## src/rtl/led_matrix_scan.sv

```systemverilog
// Multiplexed LED-matrix scanner: column dwell timer, per-LED PWM, blanking at
// each column change, and a double-buffered framebuffer swapped at frame end.

module led_row_lane #(
  parameter int PWM_BITS = 4
) (
  input  logic [PWM_BITS-1:0] level,
  input  logic [PWM_BITS-1:0] duty,
  input  logic                blank,
  output logic                lit
);
  assign lit = !blank && (duty < level);
endmodule

module led_matrix_scan #(
  parameter int NUM_COLS       = 4,
  parameter int NUM_ROWS       = 8,
  parameter int BITS_DIV       = 12,
  parameter int PWM_BITS       = 4,
  parameter int BLANK_CYCLES   = 16,
  parameter bit COL_ACTIVE_LOW = 1'b1,
  localparam int CW = (NUM_COLS > 1) ? $clog2(NUM_COLS) : 1,
  localparam int RW = (NUM_ROWS > 1) ? $clog2(NUM_ROWS) : 1
) (
  input  logic                clk,
  input  logic                rst_n,
  input  logic                wr_en,
  input  logic [CW-1:0]       wr_col,
  input  logic [RW-1:0]       wr_row,
  input  logic [PWM_BITS-1:0] wr_level,
  input  logic                swap_req,
  output logic                swap_pending,
  output logic                frame_start,
  output logic [NUM_ROWS-1:0] leds,
  output logic [NUM_COLS-1:0] lcol
);

  localparam logic [NUM_COLS-1:0] COL_IDLE = COL_ACTIVE_LOW ? '1 : '0;
  localparam logic [BITS_DIV-1:0] BLANK_T  = BITS_DIV'(BLANK_CYCLES);
  localparam logic [CW-1:0]       LAST_COL = CW'(NUM_COLS - 1);

  logic [BITS_DIV-1:0] timer;
  logic [CW-1:0]       col;
  logic                front_sel;
  // [bank][col][row] brightness; bank front_sel is displayed, the other is written
  logic [1:0][NUM_COLS-1:0][NUM_ROWS-1:0][PWM_BITS-1:0] fb;

  logic                timer_wrap, frame_end, blank, wr_ok;
  logic [NUM_ROWS-1:0] leds_d;
  logic [NUM_COLS-1:0] sel, lcol_d;

  assign timer_wrap = &timer;
  assign frame_end  = timer_wrap && (col == LAST_COL);
  assign blank      = timer < BLANK_T;
  assign wr_ok      = wr_en
                   && ({1'b0, wr_col} < (CW+1)'(NUM_COLS))
                   && ({1'b0, wr_row} < (RW+1)'(NUM_ROWS));

  genvar r;
  generate
    for (r = 0; r < NUM_ROWS; r++) begin : g_lane
      led_row_lane #(.PWM_BITS(PWM_BITS)) u_lane (
        .level (fb[front_sel][col][r]),
        .duty  (timer[BITS_DIV-1 -: PWM_BITS]),
        .blank (blank),
        .lit   (leds_d[r])
      );
    end
  endgenerate

  always_comb begin
    sel = '0;
    for (int c = 0; c < NUM_COLS; c++) sel[c] = !blank && (col == CW'(c));
    lcol_d = COL_ACTIVE_LOW ? ~sel : sel;
  end

  always_ff @(posedge clk or negedge rst_n) begin
    if (!rst_n) begin
      timer        <= '0;
      col          <= '0;
      front_sel    <= 1'b0;
      swap_pending <= 1'b0;
      frame_start  <= 1'b0;
      fb           <= '0;
      leds         <= '0;
      lcol         <= COL_IDLE;
    end else begin
      timer <= timer + 1'b1;
      if (timer_wrap) col <= (col == LAST_COL) ? '0 : col + 1'b1;
      // Writes use the pre-swap select, so a same-edge write shows in the new frame
      if (wr_ok) fb[~front_sel][wr_col][wr_row] <= wr_level;
      if (frame_end && (swap_pending || swap_req)) begin
        front_sel    <= ~front_sel;
        swap_pending <= 1'b0;
      end else if (swap_req) begin
        swap_pending <= 1'b1;
      end
      frame_start <= frame_end;
      leds        <= leds_d;
      lcol        <= lcol_d;
    end
  end

endmodule
```

## config.mk

```make
export PLATFORM = ihp-sg13g2
export DESIGN_NAME = led_matrix_scan
export DESIGN_NICKNAME = d
export VERILOG_FILES = /design/src/rtl/led_matrix_scan.sv
export SDC_FILE = /design/constraint.sdc
export NUM_CORES = 1
export LEC_CHECK = 0
export ABC_CLOCK_PERIOD_IN_PS = 1500
export CORE_ASPECT_RATIO = 0.7
export CORE_MARGIN = 35
export CORE_UTILIZATION = 30
export CTS_BUF_LIST = sg13g2_buf_2 sg13g2_buf_4 sg13g2_buf_8
export CTS_CLUSTER_DIAMETER = 30
export CTS_CLUSTER_SIZE = 5
export DETAILED_ROUTE_END_ITERATION = 10
export DONT_BUFFER_PORTS = 1
export PLACE_DENSITY = 0.44
export SLEW_MARGIN = 20
export SYNTH_ARGS = -nofsm -noshare
export SYNTH_HDL_FRONTEND = slang
export SYNTH_SLANG_ARGS = --single-unit
```

## constraint.sdc

```tcl
create_clock -name clk -period 1.5 [get_ports clk]
set_input_delay 0.225 -clock clk [delete_from_list [all_inputs] [get_ports clk]]
set_output_delay 0.225 -clock clk [all_outputs]
set_load 0.03 [all_outputs]
```

==> out/metrics.yaml, run 1 <==
max_slew_margin_pct: 52.6
leakagePower_nw: 3470
clk_latency_ps: 340
violations: "max-fanout violations"
pwr-share-comb_pct: 3.0
reg2reg_to: "fb[127]$_DFFE_PN0P_"
synth_comb_area_leader: "multiplexers"
ir_drop_uv: 10100
finalSetupTns_ps: 0
hold_depth: 1
layout_common_cells: "dfrbpq_1, mux2_1, buf_8"
grt_pass1_wl_mm: 73.2
clockBufferDepth: 3
p_int_mw: 16.7
clkTransAtPathRegs_ps: 30
hp-start: "wr_level[0]"
switching_power_mw: 3.18
stdcell_area_sq_um: 27400
grt_usage_pct: 5.13
postSynthCellCount: 956
status: "finished with violations"
drive_above_1_share_pct: 16.5
critPathMaxFanout: 8
clkPwrFrac_pct: 39.6
slew_viol_final: 0
utilization_pct: 34.3
setup_viol: 0
htreeDepth: 4
hold_end: "fb[252]$_DFFE_PN0P_"
synth_seq_cells: 285
wirelength_mm: 50.0
hpwl_mm: 31.3
p_seq_share_pct: 57.4
min_period_over_period_pct: 93.4
critPathLaunchType: "flop"
hold_slack_ps: 24.6
antenna_found_initial: 0
ff2ff_path_depth: 5
syn_avg_cell_area_sq_um: 25.5
grt_max_degree: 286
cts_tree: "done"
n_tap_cell: 0
ys.warnings.count: 1
muxShareOfSynthArea_pct: 30.3
reg2reg_setup_slack_ps: 100
die_area_sq_um: 127000
drv_fanout: 2
cts_made_buffers: 96
final_common_cell: "dfrbpq_1"
io_pins: 27
design.core.area_sq_um: 79800
wire_per_inst_um: 44.9
syn_area_sq_um: 24400
p_per_area_nw_per_um2: 725
setup_slack_ps: 98.3
period_needed_ps: 1400
cap_violations: 0
synth_cell_type_count: 29
cp.arrival_ps: 1630
synth.area.top_cells: "dfrbpq_1, mux2_1, mux4_1, buf_1, nor2_1"
synth-xor-area-share_pct: 0.833
cts.sinks: 285
hold_viol: 0
synth-seq-area-share_pct: 57.3
dp_slack_ps: 76.6
synth_compound_area_share_pct: 2.48
rsz0062_at_grt: "no"
skew_ps: 9.22
critPathRequiredTime_ps: 1720
cts_root_buf: "buf_8"
rows: 62
diodes: 0
start_util_pct: 30.6
synth-simple-area-share_pct: 5.33
syn_to_final_growth_pct: 12.3
dr.pass1.iters: 4
dpl_cell_area_sq_um: 24600
nNetsFinal: 1079
tightest_slew_ps: 1190
min_path_type: "in2reg"
yosysTopAreaCellShare_pct: 57.3
p_sw_share_pct: 16.0
first_iter_violations: 293
first_global_vias: 8976
synth_top_cell_by_area: "dfrbpq_1"
dieHeight_um: 309
grt-ovfl-total: 0
clock.fmax_ghz: 0.713
gp_congestion: 0.467
drc_errors: 0
critical_path_class: "reg2reg"
timing.rr.start: "front_sel$_DFFE_PN0P_"
viasPerCell: 7.11
critPathCaptureType: "flop"
die_w_um: 411
syn-num-nets: 969
vias: 7925
drt.antenna.violating_nets: 0
io_buffers: 0
stage by stage:
step	power [mW]	std cells
2_1_floorplan	11.8	956
3_3_place_gp	12.0	962
3_5_place_dp	12.0	962
4_1_cts	19.8	1108
5_1_grt	20.4	1114
6_report	19.8	1114
cells by family after synthesis:
kind of cell / after synthesis
buffers and inverters: 110
xor gates and xnor gates: 14
DFF: 285
muxes: 337
and+or+nand+nor: 151
AOI/OAI and AO/OA: 59
area by class of cell:
| cell class | count | area (sq um) |
|---|---|---|
| clock buffer | 103 | 2430 |
| clock inverter | 43 | 278 |
| fill | 4834 | 52400 |
| inverter | 18 | 98.0 |
| multi-input combinational | 561 | 9500 |
| sequential | 285 | 14000 |
| timing repair buffer | 104 | 1110 |
metal layers:
metal	wire length [um]	GRT usage (%)	share of wire (%)
Metal5	0	0	0
Metal4	291	0.0166	0.58
Metal3	26900	10.0	54
Metal2	22800	10.5	46
power groups by stage:
stage | Sequential (mW) | Clock, mW | Combinational, mW
after floorplan | 11.4 | 0 | 0.495
after global placement | 11.5 | 0 | 0.495
after detailed placement | 11.5 | 0 | 0.506
after CTS | 11.4 | 7.92 | 0.494
after global routing | 11.4 | 8.32 | 0.656
final | 11.4 | 7.85 | 0.597
Yosys cell counts:
| master | instances |
|---|---|
| xnor2_1 | 12 |
| mux4_1 | 64 |
| and3_2 | 1 |
| nor4_1 | 3 |
| buf_8 | 4 |
| inv_1 | 18 |
| nand2b_1 | 6 |
| a22oi_1 | 15 |
| a221oi_1 | 8 |
| or2_1 | 6 |
| dfrbpq_1 | 285 |
| and4_1 | 2 |
| nor2_2 | 10 |
| buf_1 | 65 |
| nand4_1 | 6 |
| nor2b_1 | 7 |
| buf_2 | 14 |
| and2_1 | 11 |
| o21ai_1 | 15 |
| nand3_1 | 16 |
| nand3b_1 | 2 |
| mux2_1 | 273 |
| nor2_1 | 54 |
| nor3_1 | 6 |
| nand2_1 | 20 |
| buf_4 | 9 |
| nor3_2 | 1 |
| xor2_1 | 2 |
| a21oi_1 | 21 |
what timing repair did:
| item | CTS | global route |
|---|---|---|
| hold buffers | 0 | 2 |
| gates resized for setup | 0 | 3 |
| endpoints found under the hold margin | 0 | 3 |
| setup buffers | 0 | 3 |
| endpoints found under the setup margin | 0 | 4 |
flip-flops by register name, summed over array words and instances, names as in the netlist:
signal / cells
col: 2
frame_start: 1
leds: 8
front_sel: 1
swap_pending: 1
lcol: 4
timer: 12
fb: 256
worst max path at each step:
stage                                     start               endpoint  slack [ps]  depth (start not counted)
final                     front_sel$_DFFE_PN0P_    fb[127]$_DFFE_PN0P_         100                          5
after global routing      front_sel$_DFFE_PN0P_     fb[68]$_DFFE_PN0P_           1                          6
after CTS                 front_sel$_DFFE_PN0P_      leds[2]$_DFF_PN0_          70                          8
after detailed placement  front_sel$_DFFE_PN0P_      leds[2]$_DFF_PN0_          80                          8
after global placement    front_sel$_DFFE_PN0P_      leds[2]$_DFF_PN0_          90                          8
after floorplan              timer[0]$_DFF_PN0_  front_sel$_DFFE_PN0P_         220                          7
critical path, stage by stage, from the launching register on:
cell	delay, ps
dfrbpq_1	270
buf_8	140
nand4_1	120
buf_2	220
nor2_1	300
mux2_1	230
Note: power is estimated with default switching activity, not from simulation.
==> inputs of run 2 (changes only) <==
--- a/config.mk
+++ b/config.mk
@@ -6,6 +6,8 @@
 export NUM_CORES = 1
 export LEC_CHECK = 0
 export ABC_CLOCK_PERIOD_IN_PS = 1500
+export CELL_PAD_IN_SITES_DETAIL_PLACEMENT = 1
+export CELL_PAD_IN_SITES_GLOBAL_PLACEMENT = 1
 export CORE_ASPECT_RATIO = 0.7
 export CORE_MARGIN = 35
 export CORE_UTILIZATION = 30
@@ -14,7 +16,7 @@
 export CTS_CLUSTER_SIZE = 5
 export DETAILED_ROUTE_END_ITERATION = 10
 export DONT_BUFFER_PORTS = 1
-export PLACE_DENSITY = 0.44
+export PLACE_DENSITY = 0.49
 export SLEW_MARGIN = 20
 export SYNTH_ARGS = -nofsm -noshare
 export SYNTH_HDL_FRONTEND = slang
==> run 2 against run 1 <==
The flow still finishes with violations (max-fanout violations). Sequential cell count unchanged. Hold slack worse by 6.5 ps. Critical path depth up 3. Setup slack worse by 7.3 ps. Final cell count up 0.54%. Largest cell class unchanged. Critical path type unchanged.
==> out/metrics.yaml, run 2 (same netlist as run 1, synthesis figures left out) <==
cap_violations: 0  # unchanged
io_buffers: 0  # unchanged
status: "finished with violations"
violations: "max-fanout violations"
skew_ps: 12.1  # +2.88 ps
clk_latency_ps: 350  # about the same
grt-ovfl-total: 0  # unchanged
htreeDepth: 4  # unchanged
critical_path_class: "reg2reg"
p_total_mw: 20.6  # +4.1%
metal3_length_mm: 27.3  # +1.4%
top_regs: "fb: 256 flops, timer: 12 flops, leds: 8 flops"
wirelength_mm: 51.3  # +2.6%
layout_common_cells: "dfrbpq_1, mux2_1, buf_8"
dr_wl_metal4_um: 239  # -18%
die_area_sq_um: 127000  # unchanged
antenna_found_initial: 0  # unchanged
final_common_cell: "dfrbpq_1"
start_util_pct: 30.6  # unchanged
die_w_um: 411  # unchanged
drc_errors: 0  # unchanged
critPathLaunchType: "flop"
clockBufferDepth: 3  # unchanged
gp_congestion: 0.468  # +0.19%
ir_drop_uv: 7680  # -24%
io_pins: 27  # unchanged
drive_above_1_share_pct: 17.6  # +1.1 points
first_global_vias: 9148  # +1.9%
period_needed_ps: 1410  # +7.31 ps
utilization_pct: 34.7  # +0.35 points
cts_made_buffers: 98  # +2.1%
largest_register_ffs: 256  # unchanged
first_iter_violations: 258  # -12%
vias: 7992  # +0.85%
leakagePower_nw: 3380  # -2.5%
drv_fanout: 1  # -1
syn_to_final_growth_pct: 13.4
min_path_type: "in2reg"
dr.max_layer_used: "Metal4"
rsz0062_at_grt: "no"
cts_resized: 0  # unchanged
critPathRequiredTime_ps: 1710  # about the same
p_int_mw: 17.4  # +4.5%
cts_setup_buffers: 0  # unchanged
slew_viol_final: 0  # unchanged
wl_metal2_mm: 23.8  # +4.4%
rows: 62  # unchanged
max_flop_register: "fb"
setup_slack_ps: 91.0  # -7.31 ps
cp.arrival_ps: 1620  # about the same
n_tap_cell: 0  # unchanged
dr.pass1.iters: 4  # unchanged
viasPerCell: 7.14  # +0.31%
diodes: 0  # unchanged
hpwl_mm: 32.4  # +3.8%
clkTransAtPathRegs_ps: 30  # about the same
min_period_over_period_pct: 93.9  # +0.49 points
clock.fmax_ghz: 0.710  # -0.52%
max_slew_margin_pct: 83.0  # +30 points
p_seq_share_pct: 55.1  # -2.3 points
ctsHoldBuffers: 0  # unchanged
pwr-share-comb_pct: 2.4  # -0.6 points
finalSetupTns_ps: 0  # unchanged
grt_pass1_wl_mm: 75.8  # +3.7%
cts_root_buf: "buf_8"
wire_per_inst_um: 45.8  # +2.1%
setup_viol: 0  # unchanged
grt_max_degree: 286  # unchanged
critPathCaptureType: "flop"
p_sw_share_pct: 15.7  # -0.33 points
tightest_slew_ps: 425  # -764 ps
critPathMaxFanout: 8  # unchanged
p_per_area_nw_per_um2: 747  # +3.1%
dp_slack_ps: 22.1  # -54.5 ps
drt.antenna.violating_nets: 0  # unchanged
design.core.area_sq_um: 79800  # unchanged
dpl_cell_area_sq_um: 24500  # -0.12%
cts.sinks: 285  # unchanged
cts_tree: "done"
clkPwrFrac_pct: 42.5  # +2.9 points
dieHeight_um: 309  # unchanged
grt_usage_pct: 5.30  # +0.17 points
switching_power_mw: 3.24  # +1.9%
reg2reg_setup_slack_ps: 90  # about the same
nNetsFinal: 1065  # -1.3%
hold_viol: 0  # unchanged
stdcell_area_sq_um: 27700  # +1.0%
[run 2: cell count changes in the layout (fill, tap and decap cells not counted)]
cell / change
buf_1: -16
buf_2: +3
buf_4: -2
buf_8: +17
dlygate4sd3_1: -2
inv_1: +12
inv_2: -6
nor2b_1: -1
nor2b_2: +1
[run 2: path summary, 6_finish.rpt]
| path | from | endpoint | cells past startpoint |
|---|---|---|---|
| min in group asynchronous | rst_n | fb[28]$_DFFE_PN0P_ | 0 |
| setup / recovery | col[1]$_DFFE_PN0P_ | leds[3]$_DFF_PN0_ | 8 |
| setup reg to reg | col[1]$_DFFE_PN0P_ | leds[3]$_DFF_PN0_ | 8 |
| hold / removal | wr_level[0] | fb[176]$_DFFE_PN0P_ | 1 |
| hold reg to reg | timer[3]$_DFF_PN0_ | timer[3]$_DFF_PN0_ | 1 |
| max in group asynchronous | rst_n | lcol[2]$_DFF_PN1_ | 0 |
[run 2: power groups by stage]
stage	registers [mW]	clock network (mW)	logic [mW]
floorplan	11.4	0	0.495
global placement	11.5	0	0.495
detailed placement	11.4	0	0.516
CTS	11.4	8.85	0.507
global route	11.4	9.26	0.552
finish	11.4	8.78	0.502
[run 2: stage by stage]
stage | instances | hold WS, ps
after global placement | 952 | 271
after detailed placement | 952 | 279
after CTS | 1120 | 3.85
after floorplan | 956 | 259
after global routing | 1120 | 8.51
final | 1120 | 18.1
[run 2: metal layers]
layer | track usage, % | up-vias
Metal3 | 10.2 | 24
Metal4 | 0 | 0
Metal2 | 11.1 | 3936
Metal5 | 0 | -
Metal1 | - | 4032
[run 2: layout make-up]
class	instances	area, sq um
clock buffer	119	2810
clock inverter	49	299
sequential	285	14000
timing repair buffer	88	983
fill	5076	52100
multi-input combinational	561	9500
inverter	18	98.0
[run 2: worst max-delay path, stage by stage, from the launching register on]
cell and delay [ps]:
dfrbpq_1 240, buf_16 120, buf_8 100, mux4_1 230, a22oi_1 130, nor2b_1 140, o21ai_1 70, a221oi_1 160
nor3_1 90
==> inputs of run 3 (changes only) <==
--- a/config.mk
+++ b/config.mk
@@ -16,6 +16,7 @@
 export CTS_CLUSTER_SIZE = 5
 export DETAILED_ROUTE_END_ITERATION = 10
 export DONT_BUFFER_PORTS = 1
+export HOLD_SLACK_MARGIN = 0.06
 export PLACE_DENSITY = 0.49
 export SLEW_MARGIN = 20
 export SYNTH_ARGS = -nofsm -noshare
==> constraint.sdc (replaced) <==
create_clock -name clk -period 1.5 [get_ports clk]
set_input_delay 0.225 -clock clk [delete_from_list [all_inputs] [get_ports clk]]
set_output_delay 0.225 -clock clk [all_outputs]
set_load 0.1 [all_outputs]
==> run 3 against run 2 <==
The run still ends with max-fanout violations unresolved. Final cell count is 0.98% lower. Clock power down 9.2%. Maximum frequency is essentially flat. Critical path type unchanged. Combinational power increased by 11%. Critical endpoint is now leds[2]$_DFF_PN0_. Register-to-register slack hardly changed.
==> out/metrics.yaml, run 3 (same netlist as run 1, synthesis figures left out) <==
slowest_stage: "dfrbpq_1"
drv_fanout: 1  # unchanged
wire_per_inst_um: 47.3  # +3.4%
period_needed_ps: 1410  # -1.10 ps
pwr-share-comb_pct: 2.8  # +0.4 points
tightest_slew_ps: 653  # +227 ps
clock.fmax_ghz: 0.710  # about the same
design.core.area_sq_um: 79800  # unchanged
htreeDepth: 4  # unchanged
slowest_delay_ps: 230  # about the same
cp_common_cell: "buf_2"
p_seq_share_pct: 57.1  # +2.0 points
stdcell_area_sq_um: 27500  # -0.54%
violations: "max-fanout violations"
min_path_type: "in2reg"
nNetsFinal: 1075  # +0.94%
first_iter_violations: 298  # +16%
io_buffers: 0  # unchanged
path_cells: "buf_2 -> buf_2 -> mux4_1 -> a22oi_1 -> o21ai_1 -> nand3_1 -> a21oi_1"
finalSetupTns_ps: 0  # unchanged
grt_max_degree: 286  # unchanged
hpwl_mm: 32.8  # +1.0%
dpl_cell_area_sq_um: 24500  # -0.27%
rsz0062_at_grt: "yes"
first_global_vias: 9318  # +1.9%
die_area_sq_um: 127000  # unchanged
crit_family: "buffers and inverters"
cts_root_buf: "buf_8"
slew_viol_final: 0  # unchanged
critPathMaxFanout: 7  # -1
cts_tree: "done"
start_util_pct: 30.6  # unchanged
p_int_mw: 16.8  # -3.6%
io_pins: 27  # unchanged
grt-ovfl-total: 0  # unchanged
path_buf_inv: 2  # unchanged
grt_pass1_wl_mm: 76.5  # +0.91%
critPathLaunchType: "flop"
ir_drop_uv: 9840  # +28%
fillers: 5076  # unchanged
syn_to_final_growth_pct: 12.8
status: "finished with violations"
vias: 8114  # +1.5%
skew_ps: 6.75  # -5.35 ps
antenna_found_initial: 0  # unchanged
p_per_area_nw_per_um2: 723  # -3.1%
drt.antenna.violating_nets: 0  # unchanged
switching_power_mw: 3.11  # -4.0%
wl_metal2_mm: 24.2  # +1.5%
layout_common_cells: "dfrbpq_1, mux2_1, buf_8"
dr.pass1.iters: 4  # unchanged
utilization_pct: 34.5  # -0.19 points
top_regs: "fb: 256 flops, timer: 12 flops, leds: 8 flops"
max_flop_register: "fb"
drive_above_1_share_pct: 17.0  # -0.64 points
cap_violations: 0  # unchanged
setup_viol: 0  # unchanged
cts_made_buffers: 93  # -5.1%
die_w_um: 411  # unchanged
cp.arrival_ps: 1600  # -20 ps
rows: 62  # unchanged
drc_errors: 0  # unchanged
gp_congestion: 0.468  # -0.15%
clkPwrFrac_pct: 40.1  # -2.4 points
critPathRequiredTime_ps: 1700  # about the same
n_tap_cell: 0  # unchanged
min_period_over_period_pct: 93.9  # about the same
wirelength_mm: 52.5  # +2.3%
metal3_length_mm: 28.1  # +3.2%
largest_register_ffs: 256  # unchanged
hold_viol: 0  # unchanged
final_common_cell: "dfrbpq_1"
cts.sinks: 285  # unchanged
clockBufferDepth: 3  # unchanged
clk_latency_ps: 340  # about the same
grt_usage_pct: 5.38  # +0.075 points
critPathCaptureType: "flop"
diodes: 0  # unchanged
dieHeight_um: 309  # unchanged
max_slew_margin_pct: 74.0  # -9.1 points
clkTransAtPathRegs_ps: 30  # about the same
p_sw_share_pct: 15.6  # -0.049 points
leakagePower_nw: 3390  # +0.26%
dr_wl_metal4_um: 224  # -6.3%
critical_path_class: "reg2reg"
viasPerCell: 7.32  # +2.5%
## run 3: changes by cell type in the layout (fill, tap and decap cells not counted), moves of 2 or more
cell,change
nor2_2,+5
dlygate4sd3_1,+12
buf_8,-13
buf_1,+5
mux2_1,-2
inv_1,-13
nor2_1,-5
mux2_2,+2
## run 3: worst paths after layout
check / startpoint / endpoint / slack, ps / cells past startpoint
max reg2reg: col[1]$_DFFE_PN0P_ / leds[2]$_DFF_PN0_ / 90 / 7
min in group asynchronous: rst_n / fb[29]$_DFFE_PN0P_ / 50 / 0
min: wr_level[0] / fb[200]$_DFFE_PN0P_ / 40 / 1
min reg2reg: timer[3]$_DFF_PN0_ / timer[3]$_DFF_PN0_ / 280 / 1
max in group asynchronous: rst_n / fb[119]$_DFFE_PN0P_ / 990 / 0
max: col[1]$_DFFE_PN0P_ / leds[2]$_DFF_PN0_ / 90 / 7
## run 3: final cells by class
type / count / area (sq um) / area share (%)
clock buffer: 106 / 2500 / 9.09
clock inverter: 36 / 227 / 0.825
inverter: 18 / 99.8 / 0.363
multi-input combinational: 561 / 9520 / 34.6
sequential: 285 / 14000 / 50.8
timing repair buffer: 103 / 1190 / 4.33
## run 3: metrics by stage
step | setup WS, ps | power [mW] | hold WS [ps] | std cells
after detailed placement | 46.5 | 12.0 | 277 | 947
after CTS | 6.88 | 19.9 | 67.1 | 1100
after floorplan | 220 | 11.8 | 259 | 956
final | 92.1 | 19.9 | 36.0 | 1109
after global placement | 18.3 | 12.0 | 274 | 947
after global routing | -18.3 | 20.5 | 80.5 | 1109
## run 3: repair_timing
item                                    CTS  global route
endpoints found under the hold margin    34             1
gates resized for setup                   0            16
endpoints found under the setup margin    0            25
setup buffers                             0             1
hold buffers                             11             1
## run 3: power groups by stage
stage          sequential [mW]  combinational, mW  clock, mW
3_3_place_gp              11.5              0.500          0
2_1_floorplan             11.4              0.495          0
6_report                  11.4              0.558       7.97
3_5_place_dp              11.4              0.521          0
5_1_grt                   11.4              0.607       8.41
4_1_cts                   11.4              0.555       8.02
## run 3: layer usage
metal / share of wire (%) / global-route usage (%)
Metal5: 0 / 0
Metal2: 46 / 11.0
Metal3: 54 / 10.5
Metal4: 0.43 / 0
